<file path="config.mk">
export PLATFORM = asap7
export DESIGN_NAME = clint_arb
export DESIGN_NICKNAME = d
export VERILOG_FILES = /design/src/rtl/clint_arb.sv
export SDC_FILE = /design/constraint.sdc
export NUM_CORES = 1
export LEC_CHECK = 0
export BUFFER_PORTS_ARGS = -buffer_cell BUFx4_ASAP7_75t_R
export CORE_MARGIN = 1
export CORE_UTILIZATION = 27
export CORNER = WC
export DETAILED_ROUTE_END_ITERATION = 8
export GPL_ROUTABILITY_DRIVEN = 1
export PLACE_DENSITY = 0.48
export SYNTH_ARGS = -nofsm -noshare
export SYNTH_HDL_FRONTEND = slang
export SYNTH_SLANG_ARGS = --single-unit
</file>
<file path="constraint.sdc">
# times in ps, capacitances in fF
create_clock -name clk -period 610 [get_ports clk]
set_input_delay 61 -clock clk [delete_from_list [all_inputs] [get_ports clk]]
set_output_delay 61 -clock clk [all_outputs]
set_load 5 [all_outputs]
</file>
<file path="src/rtl/clint_arb.sv">
// clint_arb: machine-mode interrupt controller for NUM_IRQ peripheral lines.
// It arbitrates ecall/ebreak, masked peripheral interrupts and mret. It then
// sequences the mepc/mstatus/mcause CSR writes, redirects EX to the trap
// vector (direct or vectored) and stalls the pipeline while it does so.
//
// Ports:
//   clk, rst            core clock, synchronous active-low reset
//   irq_i, irq_en_i     peripheral interrupt lines and per-line enables
//   id_pc, id_inst      PC and instruction currently in ID
//   ex_jump_flag/addr   EX redirect in progress and its target
//   csr_mtvec/mepc/mstatus  current CSR images
//   clint_hold_flag     pipeline stall request (combinational)
//   csr_we/waddr/wdata  registered CSR write port
//   int_assert/int_addr one-cycle redirect pulse and target
//   irq_ack_o           one-hot acknowledge of the accepted line
//   irq_pending_o       current pending vector
module clint_arb #(
  parameter int NUM_IRQ       = 8,
  parameter int XLEN          = 32,
  parameter bit EDGE_MODE     = 1'b1,
  parameter int IRQ_CODE_BASE = 16
) (
  input  logic               clk,
  input  logic               rst,
  input  logic [NUM_IRQ-1:0] irq_i,
  input  logic [NUM_IRQ-1:0] irq_en_i,
  input  logic [XLEN-1:0]    id_pc,
  input  logic [31:0]        id_inst,
  input  logic               ex_jump_flag,
  input  logic [XLEN-1:0]    ex_jump_addr,
  input  logic [XLEN-1:0]    csr_mtvec,
  input  logic [XLEN-1:0]    csr_mepc,
  input  logic [XLEN-1:0]    csr_mstatus,
  output logic               clint_hold_flag,
  output logic               csr_we,
  output logic [11:0]        csr_waddr,
  output logic [XLEN-1:0]    csr_wdata,
  output logic               int_assert,
  output logic [XLEN-1:0]    int_addr,
  output logic [NUM_IRQ-1:0] irq_ack_o,
  output logic [NUM_IRQ-1:0] irq_pending_o
);

  localparam int          IDX_W       = (NUM_IRQ > 1) ? $clog2(NUM_IRQ) : 1;
  localparam logic [31:0] INST_ECALL  = 32'h0000_0073;
  localparam logic [31:0] INST_EBREAK = 32'h0010_0073;
  localparam logic [31:0] INST_MRET   = 32'h3020_0073;

  typedef enum logic [2:0] {
    S_IDLE, S_MEPC, S_MSTATUS, S_MCAUSE, S_TRAP, S_MRET
  } state_t;

  state_t state, state_next;

  logic [NUM_IRQ-1:0] pend, cand, ack;
  logic [IDX_W-1:0]   idx;
  logic               found;
  logic               is_ecall, is_ebreak, is_mret, async_req;
  logic               take_sync, take_async, take_mret;
  logic [XLEN-1:0]    code, base, acc_pc, acc_cause, acc_target;
  logic [XLEN-1:0]    pc_p0, cause_p0, target_p0;

  // Trap entry: MPIE <= MIE, MIE <= 0, MPP <= M.
  function automatic logic [XLEN-1:0] mstatus_trap(input logic [XLEN-1:0] s);
    logic [XLEN-1:0] r;
    r        = s;
    r[7]     = s[3];
    r[3]     = 1'b0;
    r[12:11] = 2'b11;
    return r;
  endfunction

  // Trap return: MIE <= MPIE, MPIE <= 1.
  function automatic logic [XLEN-1:0] mstatus_mret(input logic [XLEN-1:0] s);
    logic [XLEN-1:0] r;
    r    = s;
    r[3] = s[7];
    r[7] = 1'b1;
    return r;
  endfunction

  // Pending capture. The registered copy of irq_i keeps loading during reset
  // so that lines already high at reset release do not look like new edges.
  generate
    if (EDGE_MODE) begin : g_edge
      logic [NUM_IRQ-1:0] irq_p0, pend_p0;
      always_ff @(posedge clk) begin
        irq_p0 <= irq_i;
        if (!rst) pend_p0 <= '0;
        else      pend_p0 <= (pend_p0 & ~ack) | (irq_i & ~irq_p0);
      end
      assign pend = pend_p0;
    end else begin : g_level
      assign pend = rst ? irq_i : '0;
    end
  endgenerate

  assign cand      = pend & irq_en_i;
  assign async_req = (|cand) && csr_mstatus[3];
  assign is_ecall  = (id_inst == INST_ECALL);
  assign is_ebreak = (id_inst == INST_EBREAK);
  assign is_mret   = (id_inst == INST_MRET);

  // Priority: synchronous exception > interrupt > mret.
  assign take_sync  = rst && (is_ecall || is_ebreak);
  assign take_async = rst && async_req && !take_sync;
  assign take_mret  = rst && is_mret && !async_req && !take_sync;

  // Lowest enabled pending line wins.
  always_comb begin
    idx   = '0;
    found = 1'b0;
    for (int i = 0; i < NUM_IRQ; i++) begin
      if (cand[i] && !found) begin
        idx   = IDX_W'(i);
        found = 1'b1;
      end
    end
  end

  assign code       = XLEN'(IRQ_CODE_BASE) + XLEN'(idx);
  assign base       = {csr_mtvec[XLEN-1:2], 2'b00};
  assign acc_target = (take_async && csr_mtvec[1:0] == 2'b01) ? base + (code << 2) : base;
  assign acc_cause  = take_sync ? (is_ecall ? XLEN'(11) : XLEN'(3))
                                : {1'b1, code[XLEN-2:0]};
  // A synchronous trap re-executes the faulting instruction, so with EX
  // redirecting it points one instruction before the redirect target.
  assign acc_pc     = ex_jump_flag ? (take_sync ? ex_jump_addr - XLEN'(4) : ex_jump_addr)
                                   : id_pc;

  always_comb begin
    state_next      = state;
    clint_hold_flag = 1'b0;
    ack             = '0;
    unique case (state)
      S_IDLE: begin
        clint_hold_flag = take_sync || take_async || take_mret;
        if (take_async) ack = NUM_IRQ'(1) << idx;
        if (take_sync || take_async) state_next = S_MEPC;
        else if (take_mret)          state_next = S_MRET;
      end
      S_MEPC:    begin clint_hold_flag = 1'b1; state_next = S_MSTATUS; end
      S_MSTATUS: begin clint_hold_flag = 1'b1; state_next = S_MCAUSE;  end
      S_MCAUSE:  begin clint_hold_flag = 1'b1; state_next = S_TRAP;    end
      S_TRAP:    begin clint_hold_flag = 1'b1; state_next = S_IDLE;    end
      S_MRET:    begin clint_hold_flag = 1'b1; state_next = S_IDLE;    end
      default:   state_next = S_IDLE;
    endcase
  end

  assign irq_ack_o     = ack;
  assign irq_pending_o = pend;

  // Stage p0: acceptance capture and registered CSR/redirect outputs.
  always_ff @(posedge clk) begin
    if (!rst) begin
      state      <= S_IDLE;
      pc_p0      <= '0;
      cause_p0   <= '0;
      target_p0  <= '0;
      csr_we     <= 1'b0;
      csr_waddr  <= '0;
      csr_wdata  <= '0;
      int_assert <= 1'b0;
      int_addr   <= '0;
    end else begin
      state      <= state_next;
      csr_we     <= 1'b0;
      csr_waddr  <= '0;
      csr_wdata  <= '0;
      int_assert <= 1'b0;
      int_addr   <= '0;
      if (state == S_IDLE && (take_sync || take_async || take_mret)) begin
        pc_p0     <= acc_pc;
        cause_p0  <= acc_cause;
        target_p0 <= acc_target;
      end
      unique case (state)
        S_MEPC: begin
          csr_we    <= 1'b1;
          csr_waddr <= 12'h341;
          csr_wdata <= pc_p0;
        end
        S_MSTATUS: begin
          csr_we    <= 1'b1;
          csr_waddr <= 12'h300;
          csr_wdata <= mstatus_trap(csr_mstatus);
        end
        S_MCAUSE: begin
          csr_we    <= 1'b1;
          csr_waddr <= 12'h342;
          csr_wdata <= cause_p0;
        end
        S_TRAP: begin
          int_assert <= 1'b1;
          int_addr   <= target_p0;
        end
        S_MRET: begin
          csr_we     <= 1'b1;
          csr_waddr  <= 12'h300;
          csr_wdata  <= mstatus_mret(csr_mstatus);
          int_assert <= 1'b1;
          int_addr   <= csr_mepc;
        end
        default: ;
      endcase
    end
  end

endmodule

</file>
==> results of run 1 <==
## synthesized netlist by cell type, types with 9 or more instances
cell | number | share of area
INVx1 | 160 | 0.056
DFFHQNx1 | 156 | 0.37
BUFx2 | 97 | 0.057
AND2x2 | 69 | 0.049
AO21x1 | 49 | 0.034
NAND2x1 | 41 | 0.029
AND3x1 | 40 | 0.028
AO22x1 | 34 | 0.036
OA211x2 | 33 | 0.031
XNOR2x2 | 32 | 0.041
AO32x1 | 31 | 0.029
OA21x2 | 30 | 0.025
AOI21x1 | 29 | 0.027
AND4x1 | 22 | 0.018
OR4x1 | 21 | 0.017
XOR2x2 | 20 | 0.026
OR3x1 | 19 | 0.013
NOR2x1 | 16 | 0.011
OR2x2 | 12 | 0.0084
OAI22x1 | 10 | 0.012
OR5x1 | 9 | 0.0084
## power by group through the flow
stage	Sequential [mW]	Combinational (mW)	Clock, mW
detailed placement	0.298	0.228	0
CTS	0.290	0.238	0.331
global route	0.291	0.251	0.341
floorplan	0.293	0.164	0
global placement	0.298	0.228	0
finish	0.290	0.238	0.326
## cell type report
class	instances	share of cell area
clock buffers	24	0.0420
clock inverters	8	0.00890
inverters	162	0.0417
multi-input cells	576	0.372
flip-flops and latches	156	0.265
well taps	158	0.0268
tie cells	7	0.00178
repair buffers	444	0.243
## state kept, by name, indices dropped and copies added, names as in the netlist
signal         count
int_addr          32
csr_we             1
g_edge.irq_p0      8
pc_p0             32
csr_waddr          4
state              3
cause_p0           5
int_assert         1
csr_wdata         32
target_p0         30
irq_pending_o      8
## metal layers
metal / part of all wire / wire length [um] / global-route usage
M6: 0 / 0 / 0
M5: 0.082 / 318 / 0.0480
M4: 0.071 / 277 / 0.0330
M7: 0 / 0 / 0
M3: 0.40 / 1570 / 0.137
M2: 0.44 / 1730 / 0.203
## critical path, delay by kind of cell (launching register included)
kind / cells / cell delay [ps]
flops: 1 / 91
buf+inv: 3 / 83
compound gates: 3 / 115
simple gates: 3 / 159
## cell usage in the layout (no fill, tap or decap), drive strengths merged, types with 20 or more instances in the layout
master  count
AO32       31
OA21       30
BUF       468
AO21       51
OR4        23
XOR2       20
AO22       34
XNOR2      38
OR3        21
AOI21      29
NAND2      42
DFFHQN    156
OA211      33
AND2       69
AND3       40
INV       167
AND4       24
## worst paths after layout
| check | from | end | cells past startpoint |
|---|---|---|---|
| worst max-delay path | irq_pending_o[0] | clint_hold_flag | 9 |
| worst min register to register | target_p0[17] | target_p0[17] | 1 |
| worst min-delay path | id_pc[29] | pc_p0[29] | 3 |
| worst max register to register | irq_pending_o[5] | target_p0[20] | 11 |
## kinds of logic (layout without fill, tap and decap cells)
logic type      after synthesis  count (layout)  synth area share
simple gates                265             265             0.198
flops                       156             156             0.366
fa+ha+maj                     2               2           0.00270
xor+xnor                     58              58            0.0755
buf+inv                     268             638             0.122
other cells                   1               7          0.000352
compound gates              249             251             0.235
## what timing repair did
| item | in CTS | in global routing |
|---|---|---|
| gates resized for setup | 5 | 1 |
| cloned | 0 | 2 |
| setup buffers | 11 | 3 |
| endpoints found under the setup margin | 9 | 29 |
| endpoints found under the hold margin | 64 | 18 |
| pin swaps | 6 | 4 |
| hold buffers | 67 | 20 |
==> impl_metrics.py, run 1 <==
metrics = {
    "timing": {
        "fin_ws_ps": -15.4,
        "finalSetupViolCount": 9,
        "setup_repair_after_global_routing_missed_its_margin": "yes",
        "final.period_utilization": 1.03,
        "timing.final.crit_period_ps": 625,
        "fin_worst_skew_ps": 15.2,
        "fin_worst_hold_slack_ps": 6.72,
        "hold_viol": 0,
        "timing_max_transition_violations_final": 0,
        "maxSlewHeadroom": 0.172,
        "worstMarginPinSlew_ps": 265,
        "max_clock_freq_mhz": 1600,
        "fin_tns_setup_ps": -78.1,
    },
    "floorplanning": {
        "die_height_um": 23.5,
        "design.die.area_um2": 551,
        "floorplan.io_pins": 306,
        "floorplan.initialDensity": 0.272,
        "die_x_um": 23.5,
        "core_area_um2": 457,
        "std_cell_rows": 79,
    },
    "finish": {
        "syn_to_final_growth_pct": 38.3,
        "multi_input_area_um2": 63.9,
        "finish.net_count": 1576,
        "drive_gt1_frac": 0.505,
        "antenna_cells_inserted": 0,
        "final-seq-area_um2": 45.5,
        "stdcell_count": 1535,
        "post-route-cell-area_um2": 172,
        "fin_util": 0.376,
        "filler_instances": 2274,
    },
    "pwr": {
        "worst_ir_drop_vdd_v": 0.00305,
        "combPwrFrac": 0.279,
        "power-per-cell-area_nw_per_um2": 4960,
        "internal_power_mw": 0.597,
        "static-leakage-power_nw": 2450,
        "share_clk_of_total_power": 0.382,
        "power.switching_fraction": 0.298,
        "switching_power_total_mw": 0.254,
        "power_frac_seq": 0.340,
        "design_power_total_mw": 0.854,
    },
    "routing": {
        "dr_total_vias": 10200,
        "drt_first_iter_violations": 183,
        "post-route-drc-count": 0,
        "drt.antenna.violating_nets": 0,
        "drt_pre_antenna_iters": 3,
        "wire_per_inst_um": 2.54,
        "viasPerCell": 6.64,
        "drt-total-wl_mm": 3.90,
    },
    "clock_network": {
        "clk-insertion-delay-late_ps": 121,
        "clock_sink_count": 156,
        "h-tree-depth": 4,
        "clk_pin_slew_ps": 22,
        "clock_tree_from_tritoncts": "built",
        "clock_tree.buffer_depth": 2,
        "clk_root_buffer_cell": "BUFx8",
        "cts_inserted_buffers": 17,
    },
    "logic_synthesis": {
        "number_of_synthesis_warnings": 1,
        "netlist-cell-type-count": 43,
        "synth-seq-area-share": 0.366,
        "yosys_register_bits": 156,
        "ys_dominant_reg_cell": "DFFHQNx1",
        "avg_inst_size_synth_um2": 0.125,
        "synthesis.instances": 999,
        "async_flop_share": 0,
        "synth_area_um2": 124,
    },
    "placed_design": {
        "placedInstanceArea_um2": 155,
        "dpl.hpwl_mm": 3.03,
        "placement.io_buffers": 298,
        "routability_congestion_estimate": 0.558,
        "post-place-ws_ps": -31.7,
        "dp.cells": 1400,
    },
    "critical_path": {
        "worstPathCellList": "INVx3, BUFx2, AND2x2, OR5x1, AO21x1, AOI211x1, OR3x1, OA21x2, BUFx6f",
        "worstSetupPathType": "flip-flop to output port",
        "cp_data_required_time_ps": 549,
        "highest_delay_cell_along_the_critical_path": "DFFHQNx1",
        "worstSetupEndpointType": "output port",
        "worst-path-max-fanout": 4,
        "crit_path_max_incr_delay_ps": 91,
        "arrival_ps": 564,
        "setup.worst_path.start_class": "flip-flop",
        "r2r_slack_ps": 12,
    },
    "global_routing": {
        "grt.overflow.total": 0,
        "grt_pass1_wl_mm": 5.66,
        "grt_max_degree": 44,
        "grt_pass1_vias": 9680,
        "grt_util_all_layers": 0.0844,
    },
    "outcome": {
        "violated_checks": "setup timing",
        "run_status": "complete, but fails checks",
    },
    "worst_hold_path": {
        "hold_path_class": "input pin to flip-flop",
    },
    "flow_run": {
        "maxCapViolations": 0,
    },
}
Note: power is estimated with default switching activity, not from simulation.
==> inputs of run 2 (changes only) <==
--- a/config.mk
+++ b/config.mk
@@ -7,11 +7,13 @@
 export LEC_CHECK = 0
 export BUFFER_PORTS_ARGS = -buffer_cell BUFx4_ASAP7_75t_R
 export CORE_MARGIN = 1
-export CORE_UTILIZATION = 27
+export CORE_UTILIZATION = 28
 export CORNER = WC
 export DETAILED_ROUTE_END_ITERATION = 8
 export GPL_ROUTABILITY_DRIVEN = 1
-export PLACE_DENSITY = 0.48
+export GPL_TIMING_DRIVEN = 0
+export PLACE_DENSITY = 0.49
+export REMOVE_ABC_BUFFERS = 1
 export SYNTH_ARGS = -nofsm -noshare
 export SYNTH_HDL_FRONTEND = slang
 export SYNTH_SLANG_ARGS = --single-unit
==> run 2 against run 1 <==
  * The run still ends with setup timing unresolved
  * Clock power fell by 30%
  * Combinational power is 11% higher
  * Global-route usage rose by 0.13 points
  * Largest power group is now sequential cells
  * Register-to-register slack got worse by 39 ps
==> impl_metrics.py, run 2 (synthesized netlist as in run 1, its figures left out) <==
metrics = {
    "clock_network": {
        "h-tree-depth": 4,
        "clk-insertion-delay-late_ps": 134,
        "clk_root_buffer_cell": "BUFx4",
        "clock_sink_count": 156,
        "clock_tree.buffer_depth": 2,
        "cts_inserted_buffers": 17,
        "clk_pin_slew_ps": 24,
        "clock_tree_from_tritoncts": "built",
    },
    "routing": {
        "drt-m2-wl_mm": 1.56,
        "viasPerCell": 6.50,
        "drt-total-wl_mm": 3.76,
        "wire_per_inst_um": 2.28,
        "post-route-drc-count": 0,
        "drt.antenna.violating_nets": 0,
        "drt_pre_antenna_iters": 4,
        "m3WireLength_mm": 1.66,
        "dr_total_vias": 10700,
        "drt_first_iter_violations": 190,
        "m4_wire_length_um": 349,
    },
    "timing": {
        "fin_worst_hold_slack_ps": 15.4,
        "fin_worst_skew_ps": 7.57,
        "timing_max_transition_violations_final": 0,
        "fin_ws_ps": -39.5,
        "hold_viol": 0,
        "max_clock_freq_mhz": 1540,
        "timing.final.crit_period_ps": 650,
        "maxSlewHeadroom": 0.276,
        "setup_repair_after_global_routing_missed_its_margin": "yes",
        "worstMarginPinSlew_ps": 232,
        "final.period_utilization": 1.06,
        "finalSetupViolCount": 21,
    },
    "global_routing": {
        "grt_util_all_layers": 0.0857,
        "grt_pass1_vias": 10500,
        "grt_max_degree": 37,
        "grt.overflow.total": 0,
        "grt_pass1_wl_mm": 5.63,
    },
    "floorplanning": {
        "floorplan.io_pins": 306,
        "core_area_um2": 437,
        "floorplan.initialDensity": 0.285,
        "die_x_um": 23.1,
        "design.die.area_um2": 533,
        "die_height_um": 23.1,
        "std_cell_rows": 77,
    },
    "critical_path": {
        "worstSetupEndpointType": "output port",
        "cp_top_family": "compound AO/OA/AOI/OAI gates",
        "cp_data_required_time_ps": 549,
        "highest_delay_cell_along_the_critical_path": "OR5x1",
        "arrival_ps": 589,
        "crit_path_max_incr_delay_ps": 96,
        "setup.worst_path.start_class": "flip-flop",
        "path_buf_inv": 2,
        "worstSetupPathType": "flip-flop to output port",
        "worst-path-max-fanout": 4,
        "worstPathCellList": "INVx1, AO222x2, OR5x1, AO21x1, AOI211x1, OR3x1, OA21x2, BUFx6f",
    },
    "finish": {
        "antenna_cells_inserted": 0,
        "drive_gt1_frac": 0.549,
        "stdcell_count": 1650,
        "top_regs": "csr_wdata (32), int_addr (32), pc_p0 (32)",
        "finish.net_count": 1696,
        "mostFrequentLayoutCells": "292 x BUFx4, 236 x BUFx2, 156 x INVx1, 155 x DFFHQNx1, 65 x AND2x2",
        "post-route-cell-area_um2": 180,
        "layout.cells.most_common": "BUFx4",
        "syn_to_final_growth_pct": 44.5,
    },
    "flow_run": {
        "maxCapViolations": 0,
    },
    "outcome": {
        "violated_checks": "setup timing",
        "run_status": "complete, but fails checks",
    },
    "pwr": {
        "static-leakage-power_nw": 2600,
        "worst_ir_drop_vdd_v": 0.00218,
        "power-per-cell-area_nw_per_um2": 4360,
    },
    "placed_design": {
        "placement.io_buffers": 298,
        "placedInstanceArea_um2": 155,
        "dpl.hpwl_mm": 2.74,
        "routability_congestion_estimate": 0.545,
        "dp.cells": 1376,
    },
    "worst_hold_path": {
        "hold_path_class": "input pin to flip-flop",
    },
}
[run 2: metal layers]
layer | GRT usage | part of all wire | up-vias
M7 | 0 | 0 | -
M6 | 0 | 0 | 0
M5 | 0.0312 | 0.051 | 0
M4 | 0.0435 | 0.093 | 190
M3 | 0.156 | 0.44 | 541
M2 | 0.192 | 0.42 | 5667
M1 | - | - | 4325
[run 2: where the power goes]
group	total [mW]	switching (mW)	leakage [nW]	internal (mW)
Sequential	0.291	0.0147	404	0.276
Combinational	0.264	0.131	2090	0.132
Clock	0.228	0.0932	106	0.135
Total	0.784	0.239	2600	0.542
[run 2: worst register-to-register path, delay by kind of cell (launching register included)]
family / cells / stage delay (ps)
compound gates: 4 / 172
xor+xnor: 1 / 57
fa+ha+maj: 2 / 103
buf+inv: 1 / 41
flops: 1 / 89
simple gates: 3 / 152
[run 2: final timing paths]
check,startpoint,end,slack (ps),cells after the start
worst max-delay path,irq_pending_o[6],clint_hold_flag,-40,8
worst min-delay path,rst,target_p0[26],15,3
worst min register to register,pc_p0[18],pc_p0[18],77,1
worst max register to register,irq_pending_o[4],target_p0[29],-27,11
[run 2: area by class of cell]
| class | count | area (um2) |
|---|---|---|
| inverter | 162 | 7.22 |
| clock inverter | 3 | 0.219 |
| fill | 2204 | 257 |
| clock buffer | 28 | 5.12 |
| sequential | 156 | 45.5 |
| tap | 154 | 4.49 |
| tie | 7 | 0.306 |
| multi-input combinational | 578 | 64.6 |
| timing repair buffer | 562 | 52.3 |
[run 2: repair_timing]
action | in CTS | in global routing
endpoints found under the setup margin | 62 | 73
cloned | 3 | 1
gates resized for setup | 38 | 15
pin swaps | 20 | 8
setup buffers | 27 | 8
hold buffers | 196 | 10
endpoints found under the hold margin | 135 | 10
[run 2: metrics by stage]
stage	TNS (ps)	util	worst slack, ps	power, mW
global route	-951	0.412	-73.0	0.813
global placement	-55876	0.347	-804	0.523
finish	-287	0.412	-39.5	0.784
detailed placement	-13584	0.355	-256	0.535
floorplan	-15882	-	-367	0.434
CTS	-292	0.407	-47.1	0.785
==> inputs of run 3 (changes only) <==
--- a/config.mk
+++ b/config.mk
@@ -6,6 +6,7 @@
 export NUM_CORES = 1
 export LEC_CHECK = 0
 export BUFFER_PORTS_ARGS = -buffer_cell BUFx4_ASAP7_75t_R
+export CORE_ASPECT_RATIO = 1.25
 export CORE_MARGIN = 1
 export CORE_UTILIZATION = 28
 export CORNER = WC
==> run 3 against run 2 <==
  * The flow still finishes with violations (setup timing)
  * Routed wire length is 5.3% lower
  * First-iteration DRC count down 31%
  * Sequential share of layout area increased by 0.74 points
  * Final cell count shrank 6.4%
  * Count of clock-buffer cells in the layout decreased by 4
  * Core utilization is 1.1 points lower
  * Power rose by 8.0%
  * Non-clock buffer count decreased by 123
  * Fmax increased by 2.4%
  * Critical endpoint is now target_p0[29]
  * Largest cell class unchanged
==> impl_metrics.py, run 3 (synthesized netlist as in run 1, its figures left out) <==
metrics = {
    "clock_network": {
        "clk-insertion-delay-late_ps": 116,
        "cts_inserted_buffers": 17,
        "clock_tree_from_tritoncts": "built",
        "h-tree-depth": 4,
        "clk_root_buffer_cell": "BUFx8",
        "clock_tree.buffer_depth": 2,
        "clk_pin_slew_ps": 20,
        "clock_sink_count": 156,
    },
    "timing": {
        "worstMarginPinSlew_ps": 225,
        "maxSlewHeadroom": 0.296,
        "timing_max_transition_violations_final": 0,
        "hold_viol": 0,
        "max_clock_freq_mhz": 1580,
        "fin_ws_ps": -24.2,
        "final.period_utilization": 1.04,
        "fin_worst_skew_ps": 10.2,
        "setup_repair_after_global_routing_missed_its_margin": "yes",
        "timing.final.crit_period_ps": 634,
        "finalSetupViolCount": 7,
        "fin_worst_hold_slack_ps": 8.98,
    },
    "floorplanning": {
        "design.die.area_um2": 533,
        "core_area_um2": 436,
        "floorplan.initialDensity": 0.285,
        "die_x_um": 20.9,
        "std_cell_rows": 86,
        "floorplan.io_pins": 306,
        "die_height_um": 25.6,
    },
    "finish": {
        "top_regs": "csr_wdata (32), int_addr (32), pc_p0 (32)",
        "fin_util": 0.400,
        "filler_instances": 2201,
        "stdcell_count": 1544,
        "antenna_cells_inserted": 0,
        "finish.net_count": 1572,
        "drive_gt1_frac": 0.515,
        "layout.cells.most_common": "BUFx4",
        "mostFrequentLayoutCells": "288 x BUFx4, 155 x DFFHQNx1, 153 x INVx1, 106 x BUFx2, 62 x AND2x2",
        "syn_to_final_growth_pct": 40.4,
    },
    "critical_path": {
        "worstSetupEndpointType": "flip-flop",
        "worst_r2r_startpoint": "irq_pending_o[5]",
        "worstSetupPathType": "flip-flop to flip-flop",
        "reg2reg_to": "target_p0[29]",
        "worstRegToRegCells": 11,
        "r2r_slack_ps": -24,
        "setup.worst_path.start_class": "flip-flop",
        "worst-path-max-fanout": 5,
        "arrival_ps": 724,
        "cp_data_required_time_ps": 699,
    },
    "global_routing": {
        "groute.layer.m2.usage": 0.164,
        "m3_usage": 0.157,
        "grt.overflow.total": 0,
        "grt_pass1_vias": 9982,
        "grt_most_used_layer": "M2",
        "grt_util_all_layers": 0.0813,
        "global_route.usage.m4": 0.0354,
        "grt_pass1_wl_mm": 5.32,
        "grt_max_degree": 46,
    },
    "placed_design": {
        "routability_congestion_estimate": 0.545,
        "dp.cells": 1391,
        "placement.io_buffers": 298,
        "dpl.hpwl_mm": 2.72,
    },
    "outcome": {
        "run_status": "complete, but fails checks",
        "violated_checks": "setup timing",
    },
    "routing": {
        "drt_first_iter_violations": 131,
        "drt.antenna.violating_nets": 0,
        "wire_per_inst_um": 2.31,
        "post-route-drc-count": 0,
        "drt-total-wl_mm": 3.56,
        "dr_total_vias": 10100,
        "viasPerCell": 6.55,
        "drt_pre_antenna_iters": 2,
    },
    "pwr": {
        "design_power_total_mw": 0.846,
        "static-leakage-power_nw": 2590,
        "worst_ir_drop_vdd_v": 0.00190,
        "power-per-cell-area_nw_per_um2": 4850,
    },
    "worst_hold_path": {
        "hold_path_depth": 4,
        "capture_endpoint_of_the_worst_hold_path": "pc_p0[15]",
        "hold_path_class": "input pin to flip-flop",
        "worstHoldStart": "id_pc[15]",
    },
    "flow_run": {
        "maxCapViolations": 0,
    },
}
run 3: cell count changes in the layout (fill, tap and decap cells not counted), moves of 4 or more:
cell,change
BUFx4f,-4
BUFx2,-130
BUFx16f,+18
BUFx4,-4
BUFx10,-13
BUFx6f,+5
run 3: where the power goes:
part	total, mW	switching, mW	leakage, nW	internal (mW)
sequential	0.292	0.0143	404	0.277
combinational	0.253	0.126	2020	0.126
clock	0.301	0.105	160	0.196
run 3: critical path, stage by stage (launching register included):
cell and delay (ps):
DFFHQNx1 87, BUFx3 36, OA222x2 51, AND4x1 50
AO221x2 51, NAND2x2 20, FAx1 47, MAJx2 67
AO21x2 57, AND5x1 65, XNOR2x2 57, AOI21x1 17
run 3: how the worst max path moves through the flow:
stage               slack [ps]              from              end
finish                     -24  irq_pending_o[5]    target_p0[29]
global route               -43  irq_pending_o[6]  clint_hold_flag
CTS                        -30  irq_pending_o[6]  clint_hold_flag
detailed placement        -245               rst    target_p0[26]
global placement          -786               rst        pc_p0[24]
floorplan                 -367  irq_pending_o[4]        pc_p0[10]
run 3: area by class of cell:
cell class,count,area [um2],area share
multi-input combinational,577,65.2,0.373
sequential,156,45.5,0.260
timing repair buffer,439,43.9,0.251
inverter,162,7.26,0.0416
clock buffer,24,6.98,0.0400
tap,172,5.02,0.0287
clock inverter,7,0.539,0.00309
tie,7,0.306,0.00175
run 3: repair_timing:
item | 4_1_cts | 5_1_grt
pin swaps | 30 | 28
endpoints found under the hold margin | 62 | 1
hold buffers | 65 | 1
setup buffers | 36 | 18
setup endpoints to repair | 85 | 55
resized for setup | 49 | 31
gates cloned | 2 | 1
run 3: metrics by stage:
stage               cell area, um2  setup slack (ps)  TNS [ps]
floorplan                      117              -367    -15882
global placement               152              -786    -54442
detailed placement             155              -245    -11189
CTS                            171             -29.7      -669
global route                   175             -42.6      -490
finish                         175             -24.2      -105
run 3: per-layer routing:
layer,up-vias,wire length (um)
M7,-,0
M6,0,0
M5,0,266
M4,171,326
M3,535,1600
M2,5328,1370
M1,4078,-
